File: config.mk
export PLATFORM = asap7
export DESIGN_NAME = pe_array_sched
export DESIGN_NICKNAME = d
export VERILOG_FILES = /design/src/rtl/pe_array_sched.sv
export SDC_FILE = /design/constraint.sdc
export NUM_CORES = 1
export LEC_CHECK = 0
export BUFFER_PORTS_ARGS = -buffer_cell BUFx4_ASAP7_75t_R
export CAP_MARGIN = 10
export CORE_MARGIN = 1
export CORE_UTILIZATION = 45
export CORNER = BC
export CTS_CLUSTER_DIAMETER = 20
export CTS_CLUSTER_SIZE = 30
export DETAILED_ROUTE_END_ITERATION = 8
export PLACE_DENSITY = 0.72
export SYNTH_ARGS = -nofsm -noshare
export SYNTH_HDL_FRONTEND = slang
export SYNTH_SLANG_ARGS = --single-unit
File: constraint.sdc
# times in ps, capacitances in fF
create_clock -name clk -period 286 [get_ports clk]
set_clock_uncertainty 20 [all_clocks]
set_input_delay 42.9 -clock clk [delete_from_list [all_inputs] [get_ports clk]]
set_output_delay 42.9 -clock clk [all_outputs]
set_load 10 [all_outputs]
File: src/rtl/pe_array_sched.sv
// PE-array layer sequencer: mode broadcast, filter load, then throttled ifmap rounds with conv_done sync.
// Latency: start -> first filter acceptance 2 cycles; optional WAIT_DONE watchdog under PE_SCHED_TIMEOUT_EN.
// Backpressure: filter ready follows valid in LOAD; ifmap ready is withheld while the target PE is full.
module pe_array_sched #(
    parameter int NUM_PE         = 24,
    parameter int IDX_W          = 5,
    parameter int CNT_W          = 10,
    parameter int TIMEOUT_CYCLES = 4096
) (
    input  logic              clk,
    input  logic              rst,
    input  logic              start,
    input  logic [1:0]        mode_cfg,
    input  logic [CNT_W-1:0]  num_filt_pkts,
    input  logic [CNT_W-1:0]  num_if_pkts,
    input  logic [CNT_W-1:0]  num_rounds,
    input  logic              fbuf_valid,
    output logic              fbuf_ready,
    input  logic              ibuf_valid,
    input  logic [IDX_W-1:0]  ibuf_idx,
    output logic              ibuf_ready,
    input  logic [NUM_PE-1:0] pe_full,
    input  logic [NUM_PE-1:0] pe_conv_done,
    input  logic [NUM_PE-1:0] pe_error,
    output logic [1:0]        mode_out,
    output logic              change_mode,
    output logic [1:0]        op_stage,
    output logic              filt_pkt_valid,
    output logic              if_pkt_valid,
    output logic              conv_continue,
    output logic              busy,
    output logic              done,
    output logic              err
);

    typedef enum logic [2:0] {
        S_IDLE, S_CFG, S_LOAD, S_CONV, S_WAIT, S_NEXT, S_ERR
    } state_t;

    state_t           state_q;
    logic [1:0]       mode_q;
    logic [CNT_W-1:0] nf_q, ni_q, nr_q;
    logic [CNT_W-1:0] filt_cnt_q, if_cnt_q, round_cnt_q;
    logic             arm_q, chg_q, cont_q, done_q, err_q;
    logic             tgt_full, any_err;

`ifdef PE_SCHED_TIMEOUT_EN
    localparam int WD_W = $clog2(TIMEOUT_CYCLES);
    logic [WD_W-1:0] wd_q;
`else
    logic [31:0] unused_timeout;
    assign unused_timeout = 32'(TIMEOUT_CYCLES);
`endif

    // Indices beyond the array never match, so they are treated as not full.
    always_comb begin
        tgt_full = 1'b0;
        for (int i = 0; i < NUM_PE; i++) begin
            if (ibuf_idx == IDX_W'(i)) tgt_full = pe_full[i];
        end
    end

    assign any_err        = |pe_error;
    assign fbuf_ready     = (state_q == S_LOAD) & fbuf_valid;
    assign ibuf_ready     = (state_q == S_CONV) & ibuf_valid & ~tgt_full;
    assign filt_pkt_valid = fbuf_ready;
    assign if_pkt_valid   = ibuf_ready;
    assign busy           = (state_q != S_IDLE);
    assign mode_out       = mode_q;
    assign change_mode    = chg_q;
    assign conv_continue  = cont_q;
    assign done           = done_q;
    assign err            = err_q;

    always_comb begin
        case (state_q)
            S_LOAD:                 op_stage = 2'd1;
            S_CONV, S_WAIT, S_NEXT: op_stage = 2'd2;
            default:                op_stage = 2'd0;
        endcase
    end

    always_ff @(posedge clk) begin
        if (rst) begin
            state_q     <= S_IDLE;
            mode_q      <= 2'd0;
            nf_q        <= '0;
            ni_q        <= '0;
            nr_q        <= '0;
            filt_cnt_q  <= '0;
            if_cnt_q    <= '0;
            round_cnt_q <= '0;
            arm_q       <= 1'b0;
            chg_q       <= 1'b0;
            cont_q      <= 1'b0;
            done_q      <= 1'b0;
            err_q       <= 1'b0;
`ifdef PE_SCHED_TIMEOUT_EN
            wd_q        <= '0;
`endif
        end else begin
            chg_q  <= 1'b0;
            cont_q <= 1'b0;
            done_q <= 1'b0;
            case (state_q)
                S_IDLE: begin
                    if (start) begin
                        mode_q      <= mode_cfg;
                        nf_q        <= num_filt_pkts;
                        ni_q        <= num_if_pkts;
                        nr_q        <= num_rounds;
                        filt_cnt_q  <= '0;
                        if_cnt_q    <= '0;
                        round_cnt_q <= '0;
                        chg_q       <= 1'b1;
                        state_q     <= S_CFG;
                    end
                end
                S_CFG: state_q <= S_LOAD;
                S_LOAD: begin
                    if (any_err) begin
                        err_q   <= 1'b1;
                        state_q <= S_ERR;
                    end else if (fbuf_ready) begin
                        if (filt_cnt_q == nf_q - CNT_W'(1)) begin
                            filt_cnt_q <= '0;
                            state_q    <= S_CONV;
                        end else begin
                            filt_cnt_q <= filt_cnt_q + CNT_W'(1);
                        end
                    end
                end
                S_CONV: begin
                    if (any_err) begin
                        err_q   <= 1'b1;
                        state_q <= S_ERR;
                    end else if (ibuf_ready) begin
                        if (if_cnt_q == ni_q - CNT_W'(1)) begin
                            arm_q   <= 1'b0;
`ifdef PE_SCHED_TIMEOUT_EN
                            wd_q    <= '0;
`endif
                            state_q <= S_WAIT;
                        end else begin
                            if_cnt_q <= if_cnt_q + CNT_W'(1);
                        end
                    end
                end
                S_WAIT: begin
                    // arm_q hides conv_done still asserted from the previous round.
                    arm_q <= 1'b1;
                    if (any_err) begin
                        err_q   <= 1'b1;
                        state_q <= S_ERR;
                    end else if (arm_q && (&pe_conv_done)) begin
                        round_cnt_q <= round_cnt_q + CNT_W'(1);
                        if (round_cnt_q + CNT_W'(1) == nr_q) begin
                            done_q  <= 1'b1;
                            state_q <= S_IDLE;
                        end else begin
                            cont_q  <= 1'b1;
                            state_q <= S_NEXT;
                        end
                    end
`ifdef PE_SCHED_TIMEOUT_EN
                    else if (wd_q == WD_W'(TIMEOUT_CYCLES - 1)) begin
                        err_q   <= 1'b1;
                        state_q <= S_ERR;
                    end else begin
                        wd_q <= wd_q + WD_W'(1);
                    end
`endif
                end
                S_NEXT: begin
                    if (any_err) begin
                        err_q   <= 1'b1;
                        state_q <= S_ERR;
                    end else begin
                        if_cnt_q <= '0;
                        state_q  <= S_CONV;
                    end
                end
                S_ERR:   state_q <= S_ERR;
                default: state_q <= S_IDLE;
            endcase
        end
    end

endmodule
# Word-level counts from Yosys, hierarchy flattened
# Index checks and enable logic that the tools add are counted.
dict set report op_classes {
  reduce_logical 21
  n_mux 57
  eq_ne 47
  n_addsub 5
  bitwise_logic 7
}
# cell count
set ops {}
lappend ops {{$mux 10} 10}
lappend ops {{$eq 5x4->1 const B} 8}
lappend ops {{$eq 5x5->1 const B} 8}
lappend ops {{$pmux 10 s2} 2}
lappend ops {{$mux 3} 11}
lappend ops {{$add 10x1->10 const B} 3}
lappend ops {{$eq 10x10->1} 3}
lappend ops {{$mux 1} 30}
lappend ops {{$pmux 10 s3} 1}
lappend ops {{$reduce_or 27->1} 1}
lappend ops {{$reduce_and 24->1} 1}
lappend ops {{$reduce_or 24->1} 1}
lappend ops {{$pmux 3 s7} 1}
lappend ops {{$eq 5x3->1 const B} 4}
lappend ops {{$sub 10x1->10 const B} 2}
lappend ops {{$ne 2x2->1 const B} 9}
lappend ops {{$reduce_and 4->1} 3}
lappend ops {{$reduce_and 6->1} 2}
lappend ops {{$eq 5x2->1 const B} 2}
lappend ops {{$eq 3x3->1 const B} 3}
lappend ops {{$ne 3x3->1 const B} 3}
lappend ops {{$eq 3x2->1 const B} 2}
lappend ops {{$ne 3x2->1 const B} 2}
lappend ops {{$reduce_bool 2->1} 3}
lappend ops {{other kinds (15)} 22}
dict set report totals {
  reg_bits 70
  in_bits 114
  elab_cells 150
}

# Depth between registers and ports, before layout
# Gate-level depths: netlist (run 1).
dict set report depth {
  word_depth 30
  mapped_depth 11
  depth_no_buf 9
}

# Worst setup path before layout (run 1)
# Ideal clock, no wire load.
dict set report synth_timing {
  path_type {input-to-output}
  start {input ibuf_idx[1]}
  end {output if_pkt_valid}
  arrival_time_ps 260.8
  path_stages 10
  path_slack_ps -37.7
  n_path_buf 3
  cell_sequence {BUFx3 -> INVx2 -> OR5x1 -> OA21x2 -> AO221x1 -> OA211x2 -> OA211x2 -> OR2x2 -> BUFx2 -> BUFx2}
}
dict set report synth_between {
  elab_chain_len 27
}
# element line_no
set synth_rtl {}
lappend synth_rtl {{from (decl)} 20} ;# input logic [IDX_W-1:0] ibuf_idx,
lappend synth_rtl {{$logic_not 5->1} 59} ;# if (ibuf_idx == IDX_W'(i)) tgt_full = pe_full[i];
lappend synth_rtl {{$mux 1 (23 in a row)} 59}
lappend synth_rtl {{$mux 1 *} 59}
lappend synth_rtl {{$not 1->1 *} 65} ;# assign ibuf_ready = (state_q == S_CONV) & ibuf_valid & ~tgt_full;
lappend synth_rtl {{$and 1x1->1 *} 65}
lappend synth_rtl {{to (decl)} 29} ;# output logic if_pkt_valid,
# Every way passes the cells marked *; elsewhere a longest branch is shown, timed or not.

# Final worst setup path (run 1)
dict set report layout_timing {
  start {register ni_q[3]}
  end {register if_cnt_q[6]}
}
dict set report layout_between {
  elab_chain_len 4
}
# element line_no
set layout_rtl {}
lappend layout_rtl {{from (decl)} 42} ;# logic [CNT_W-1:0] nf_q, ni_q, nr_q;
lappend layout_rtl {{from (signal assigned)} 110} ;# ni_q <= num_if_pkts;
lappend layout_rtl {{$sub 10x1->10} 138} ;# if (if_cnt_q == ni_q - CNT_W'(1)) begin
lappend layout_rtl {{$eq 10x10->1} 138}
lappend layout_rtl {{$ne 2x2->1 (no source line)} n/a}
lappend layout_rtl {{$reduce_and 6->1 (no source line)} n/a}
lappend layout_rtl {{to (signal assigned)} 145} ;# if_cnt_q <= if_cnt_q + CNT_W'(1);
lappend layout_rtl {{to (decl)} 43} ;# logic [CNT_W-1:0] filt_cnt_q, if_cnt_q, round_cnt_q;
# No other way between the ends.
# A chain may end at the register's enable or synchronous reset.

==> impl_results.md, run 1 <==
* Cell variety after synth at 38
* Area Overhead vs Synth at 36.3%
* Failing checks: negative setup slack
* Vias per inst at 6.81
* Global-route wire length before repair at between 2000 and 3000 um
* Dpl cells at 828
* Cell leakage power at between 60 and 70 nW
* Worst-margin pin slew at about 130 ps
* Worst setup path end: if_cnt_q[6]
* WL per Instance at 1.82 um
* Crit path largest cell delay at 41 ps
* Peak supply drop at 4.61 mV
* Synth area leaders: DFFHQNx1 29%, OA211x2 7.0%, NAND2x1 6.0%
* Antenna diodes at 0
* Root Buffer: BUFx4
* Post-Synthesis Cell Area at 69.7 sq um
* CP Launch Type: register
* Die height at 14.4 um
* Worst path required time at 306 ps
* Post-synthesis sequential area ratio at 0.293
* GRT Util Overall at 0.0953
* Max-cap check violation count at 0
* Relative slew slack at 0.579
* Fin crit share at 1.00
* # port buffers at 126
* Final hold viol count at 0
* Worst reg2reg path startpoint: ni_q[3]
* CP cell instances: AND4x2 > BUFx3 > AOI211x1 > OR3x1 > AND4x1 > AO21x1 > NAND3x1 > OA31x2 > BUFx4f > AO21x1 > AND3x2
* Slew Limit Fails at 0
* Total wire length at 1600 um
* Synth top area share at 0.293
* Initial drt markers at between 150 and 200
* CTS Buffer Depth at 2
* Pin count of the biggest net entering global routing at 55
* Skew-Pair Late Insertion Delay at around 47 ps
* Pwr dens at 21400 nW/um^2
* Pre-CTS setup slack at -31.2 ps
* Die Wd at 14.4 um
* H-Tree Depth at 3
* Starting Density at 0.462
* Crit path top cell by count: AO21x1
* Reg clk slew, reported paths at 17 ps
* CTS buffer count at 9
* Setup violations, final at 1
* Setup slack, reg-to-reg at -0.5 ps
* CTS Sinks at 70
* Final net count at 896
* Fraction of layout cells with a size suffix above 1 at 0.518
* Worst path arrival time at 307 ps
* I/O pins at 127
* Total power draw at 2.04 mW
* # rows at 45
* Synth Register Bits at 70
* Final ANT Viol Nets at 0
* Final Util at 0.630
* Core area at 151 sq um
* Pre-antenna DRT Iters at 4
* RSZ-0062 raised after global routing: true
* CP endpoint kind: register
* Vias in the first global route at 6022
* Min Tclk post-route at around 290 ps
* Finished Layout Cells at roughly 880
* Total gr overflow at 0
* Post-detail-place hpwl at ~1300 um
* WS Path Type: reg2reg
* Fmax at 3490 MHz
* R2R depth at 11
* Status: finished with violations
* Reg2reg end: if_cnt_q[6]
* Yosys warning count at 1
* Area leader, netlist: DFFHQNx1
* HP Class: in2reg
* Final Wtd Congestion at 0.547
* Via count at 5976
* Total DRC errors in the routed layout at 0
* Post-Syn Instances at ~570
* Fin worst setup slack at -0.508 ps
* CTS tree: built
* Die area at 209 sq um
* Mean post-synth cell area at 0.123 sq um
* # fillers at 786
* CP Launch Point: ni_q[3]
* Post-Syn Nets at 680
* Worst Path Max Fanout at 6
* Worst-path cell with the longest stage delay: DFFHQNx1
==> timing repair <==
action,in CTS,in global routing
endpoints found under the hold margin,29,1
cloned,1,0
setup buffers,4,4
pin swaps,5,4
hold buffers,23,1
setup endpoints to repair,9,10
resized for setup,9,1
==> metal layers <==
| metal | global-route usage | wire length (um) |
|---|---|---|
| M4 | 0.0283 | 112 |
| M7 | 0 | 0 |
| M6 | 0 | 0 |
| M3 | 0.201 | 823 |
| M2 | 0.191 | 561 |
| M5 | 0.0424 | 100 |
==> cells in the mapped netlist <==
cell	count
AND2x2	19
AND3x1	36
AND3x2	1
AND4x1	20
AND5x1	8
AND5x2	1
AO211x2	1
AO21x1	28
AO221x1	6
AO22x1	1
AO32x1	3
AO33x2	1
AOI211x1	5
AOI21x1	16
BUFx12f	1
BUFx2	29
BUFx3	4
BUFx6f	1
DFFHQNx1	70
INVx1	49
INVx2	1
MAJx2	2
NAND2x1	48
NAND2x2	3
NAND3x1	3
NOR2x1	27
NOR3x1	6
OA211x2	42
OA21x2	29
OA31x2	3
OAI21x1	12
OR2x2	15
OR3x1	26
OR4x1	11
OR5x1	7
XNOR2x1	1
XNOR2x2	17
XOR2x2	13
==> per-stage QoR <==
step	hold slack (ps)	TNS [ps]	instance area [sq um]
floorplan	22.4	-88.3	70.0
global placement	26.3	-338	89.7
detailed placement	26.4	-362	89.7
CTS	0.0105	0	94.6
global route	2.53	-62.7	95.0
finish	5.35	-0.508	95.0
==> final cells by class <==
type                       count  area, sq um  share of cell area
sequential                    70         20.4               0.215
timing repair buffer         239         22.7               0.239
clock buffer                  16         2.32              0.0244
inverter                      50         2.25              0.0236
tap                           90         2.62              0.0276
multi-input combinational    412         44.7               0.470
==> report_power, final <==
part | total (mW) | switching (mW) | internal (mW) | leakage, nW
Sequential | 0.568 | 0.0670 | 0.501 | 11.4
Combinational | 1.13 | 0.525 | 0.603 | 52.9
Clock | 0.342 | 0.133 | 0.209 | 2.00
==> flip-flops by register name, indices dropped and copies added (netlist names) <==
name	cells
filt_cnt_q	10
if_cnt_q	10
nf_q	10
ni_q	10
nr_q	10
round_cnt_q	10
state_q	3
mode_out	2
arm_q	1
change_mode	1
conv_continue	1
done	1
err	1
==> layout by cell type (no fill, tap or decap), drive strengths merged, types with 3 or more instances in the layout <==
| cell type | n |
|---|---|
| INV | 50 |
| AO32 | 3 |
| NAND2 | 51 |
| OR2 | 15 |
| AO221 | 6 |
| OAI21 | 12 |
| OR5 | 7 |
| AND3 | 37 |
| AOI211 | 5 |
| NOR2 | 27 |
| OA21 | 29 |
| XNOR2 | 18 |
| AO21 | 28 |
| OA211 | 42 |
| AND2 | 19 |
| BUF | 255 |
| DFFHQN | 70 |
| OR4 | 11 |
| NAND3 | 3 |
| NOR3 | 6 |
| OA31 | 4 |
| AND5 | 9 |
| XOR2 | 13 |
| AND4 | 20 |
| AOI21 | 16 |
| OR3 | 26 |
==> logic make-up (layout without fill, tap and decap cells) <==
kind of cell,after synthesis,in the layout,synth area share
AND/OR/NAND/NOR,231,231,0.318
AO/OA/AOI/OAI,147,148,0.242
buffers and inverters,85,305,0.0728
flip-flops,70,70,0.293
XOR/XNOR,31,31,0.0715
adder cells (fa/ha/maj),2,2,0.00376
==> how the worst min path moves through the flow <==
stage | from | to | slack [ps] | cells after the start
3_3_place_gp | arm_q | arm_q | 26 | 2
5_1_grt | rst | round_cnt_q[8] | 3 | 3
6_report | rst | round_cnt_q[8] | 5 | 3
2_1_floorplan | start | change_mode | 22 | 1
3_5_place_dp | err | err | 26 | 2
4_1_cts | num_rounds[3] | nr_q[3] | 0.01 | 2
==> critical path, delay by kind of cell (launching register included) <==
kind,cells,cell delay [ps]
buffers and inverters,2,35
DFF,1,41
AOI/OAI and AO/OA,4,74
and+or+nand+nor,5,108
(Power assumes the default switching activity.)
==> run 2, diff against run 1 <==
--- a/config.mk
+++ b/config.mk
@@ -7,6 +7,7 @@
 export LEC_CHECK = 0
 export BUFFER_PORTS_ARGS = -buffer_cell BUFx4_ASAP7_75t_R
 export CAP_MARGIN = 10
+export CORE_ASPECT_RATIO = 0.7
 export CORE_MARGIN = 1
 export CORE_UTILIZATION = 45
 export CORNER = BC
==> impl_results.md, run 2 (same netlist as run 1, synthesis figures left out) <==
* Status: finished with violations
* Failing checks: negative setup slack
* Finished Layout Cells at roughly 870
* CTS Sinks at 70
* Fraction of layout cells with a size suffix above 1 at 0.521
* Skew-Pair Late Insertion Delay at 47 ps
* Antenna diodes at 0
* Area of the multi-input gates at around 45 sq um
* Relative slew slack at 0.749
* Total gr overflow at 0
* Pre-CTS setup slack at -30.4 ps
* Worst Path Max Fanout at 8
* CP Launch Point: ni_q[1]
* Final hold viol count at 0
* CP endpoint kind: register
* Worst-margin pin slew at 80.2 ps
* Hold Path Origin: num_rounds[7]
* CTS buffer count at 9
* Final net count at 899
* Pwr dens at 20800 nW/um^2
* Cell leakage power at 66.6 nW
* I/O pins at 127
* Vias per inst at 7.01
* Total wire length at 1620 um
* WL per Instance at approximately 1.9 um
* RSZ-0062 raised after global routing: true
* Max-cap check violation count at 0
* Global-route wire length before repair at between 2000 and 3000 um
* Area Overhead vs Synth at 35.8%
* CTS Buffer Depth at 2
* Setup violations, final at 5
* Fin Hold WS at 1.94 ps
* Pre-antenna DRT Iters at 4
* CTS tree: built
* Vias in the first global route at just under 6000
* Die area at ~210 sq um
* Pin count of the biggest net entering global routing at 55
* WS Path Type: reg2reg
* Reg clk slew, reported paths at 16 ps
* Fin worst setup slack at -2.10 ps
* Total power draw at 1.97 mW
* # port buffers at 126
* Fmax at 3470 MHz
* CP Launch Type: register
* Via count at between 6000 and 7000
* Root Buffer: BUFx4
* Commonest non-fill, non-tap cells in the layout: 132 x BUFx4, 84 x BUFx3, 70 x DFFHQNx1, 48 x INVx1, 47 x NAND2x1
* Final ANT Viol Nets at 0
* Total DRC errors in the routed layout at 0
* HP Class: in2reg
* Worst path arrival time at 307 ps
* Peak supply drop at between 8 and 9 mV
* Initial drt markers at 92
* Die height at approximately 12 um
* Die Wd at 16.9 um
* Most common cell after layout, fill and taps aside: BUFx4
* Core area at 152 sq um
* Worst path required time at 305 ps
* Slew Limit Fails at 0
* Worst reg2reg path startpoint: ni_q[1]
* Dpl cells at 810
* H-Tree Depth at 3
* # rows at 38
* Starting Density at 0.458
* Post-detail-place hpwl at 1280 um
* Min Tclk post-route at approximately 290 ps
* Final Wtd Congestion at 0.576
* GRT Util Overall at 0.0935
* # fillers at ~800
* Fin crit share at 1.01
* FF+latch area at between 20 and 25 sq um
-- run 2: power by group --
part / switching [mW] / internal, mW
Clock: 0.125 / 0.128
Combinational: 0.530 / 0.613
Sequential: 0.0672 / 0.501
-- run 2: critical path, stage by stage (launching register included) --
cell and delay (ps):
DFFHQNx1 40, BUFx3 18, AND2x4 15, XOR2x2 23, OA211x2 19, AND5x2 31, AO21x1 16, NAND3x1 10
OA31x2 30, BUFx6f 20, BUFx3 14, AOI21x1 8, OA21x2 16
-- run 2: final cells by class --
type,count,area share
clock buffer,15,0.0169
inverter,50,0.0239
multi-input combinational,411,0.472
sequential,70,0.216
tap,76,0.0234
timing repair buffer,243,0.248
-- run 2: final timing paths --
check | end | slack, ps | cells after the start
max reg2reg | if_cnt_q[3] | -2 | 12
min reg2reg | arm_q | 27 | 2
max | if_cnt_q[3] | -2 | 12
min | nr_q[7] | 2 | 2
-- run 2: repair_timing --
action                     4_1_cts  5_1_grt
pin swaps                        9       12
hold endpoints to repair         8       21
hold buffers                     2       21
resized for setup               12        4
setup buffers                   11        7
setup endpoints to repair       11       13
-- run 2: per-stage QoR --
step	utilization	TNS [ps]	cell area (sq um)
floorplan	-	-88.3	70.0
global placement	0.586	-323	89.2
finish	0.621	-5.28	94.7
global route	0.621	-87.7	94.7
detailed placement	0.586	-421	89.2
CTS	0.606	-13.7	92.3
-- run 2: layer usage --
metal	track usage	vias to the layer above	routed length, um
M1	-	2455	-
M2	0.207	3150	614
M3	0.188	343	796
M4	0.0252	116	114
M5	0.0360	0	92
M6	0	0	0
M7	0	-	0
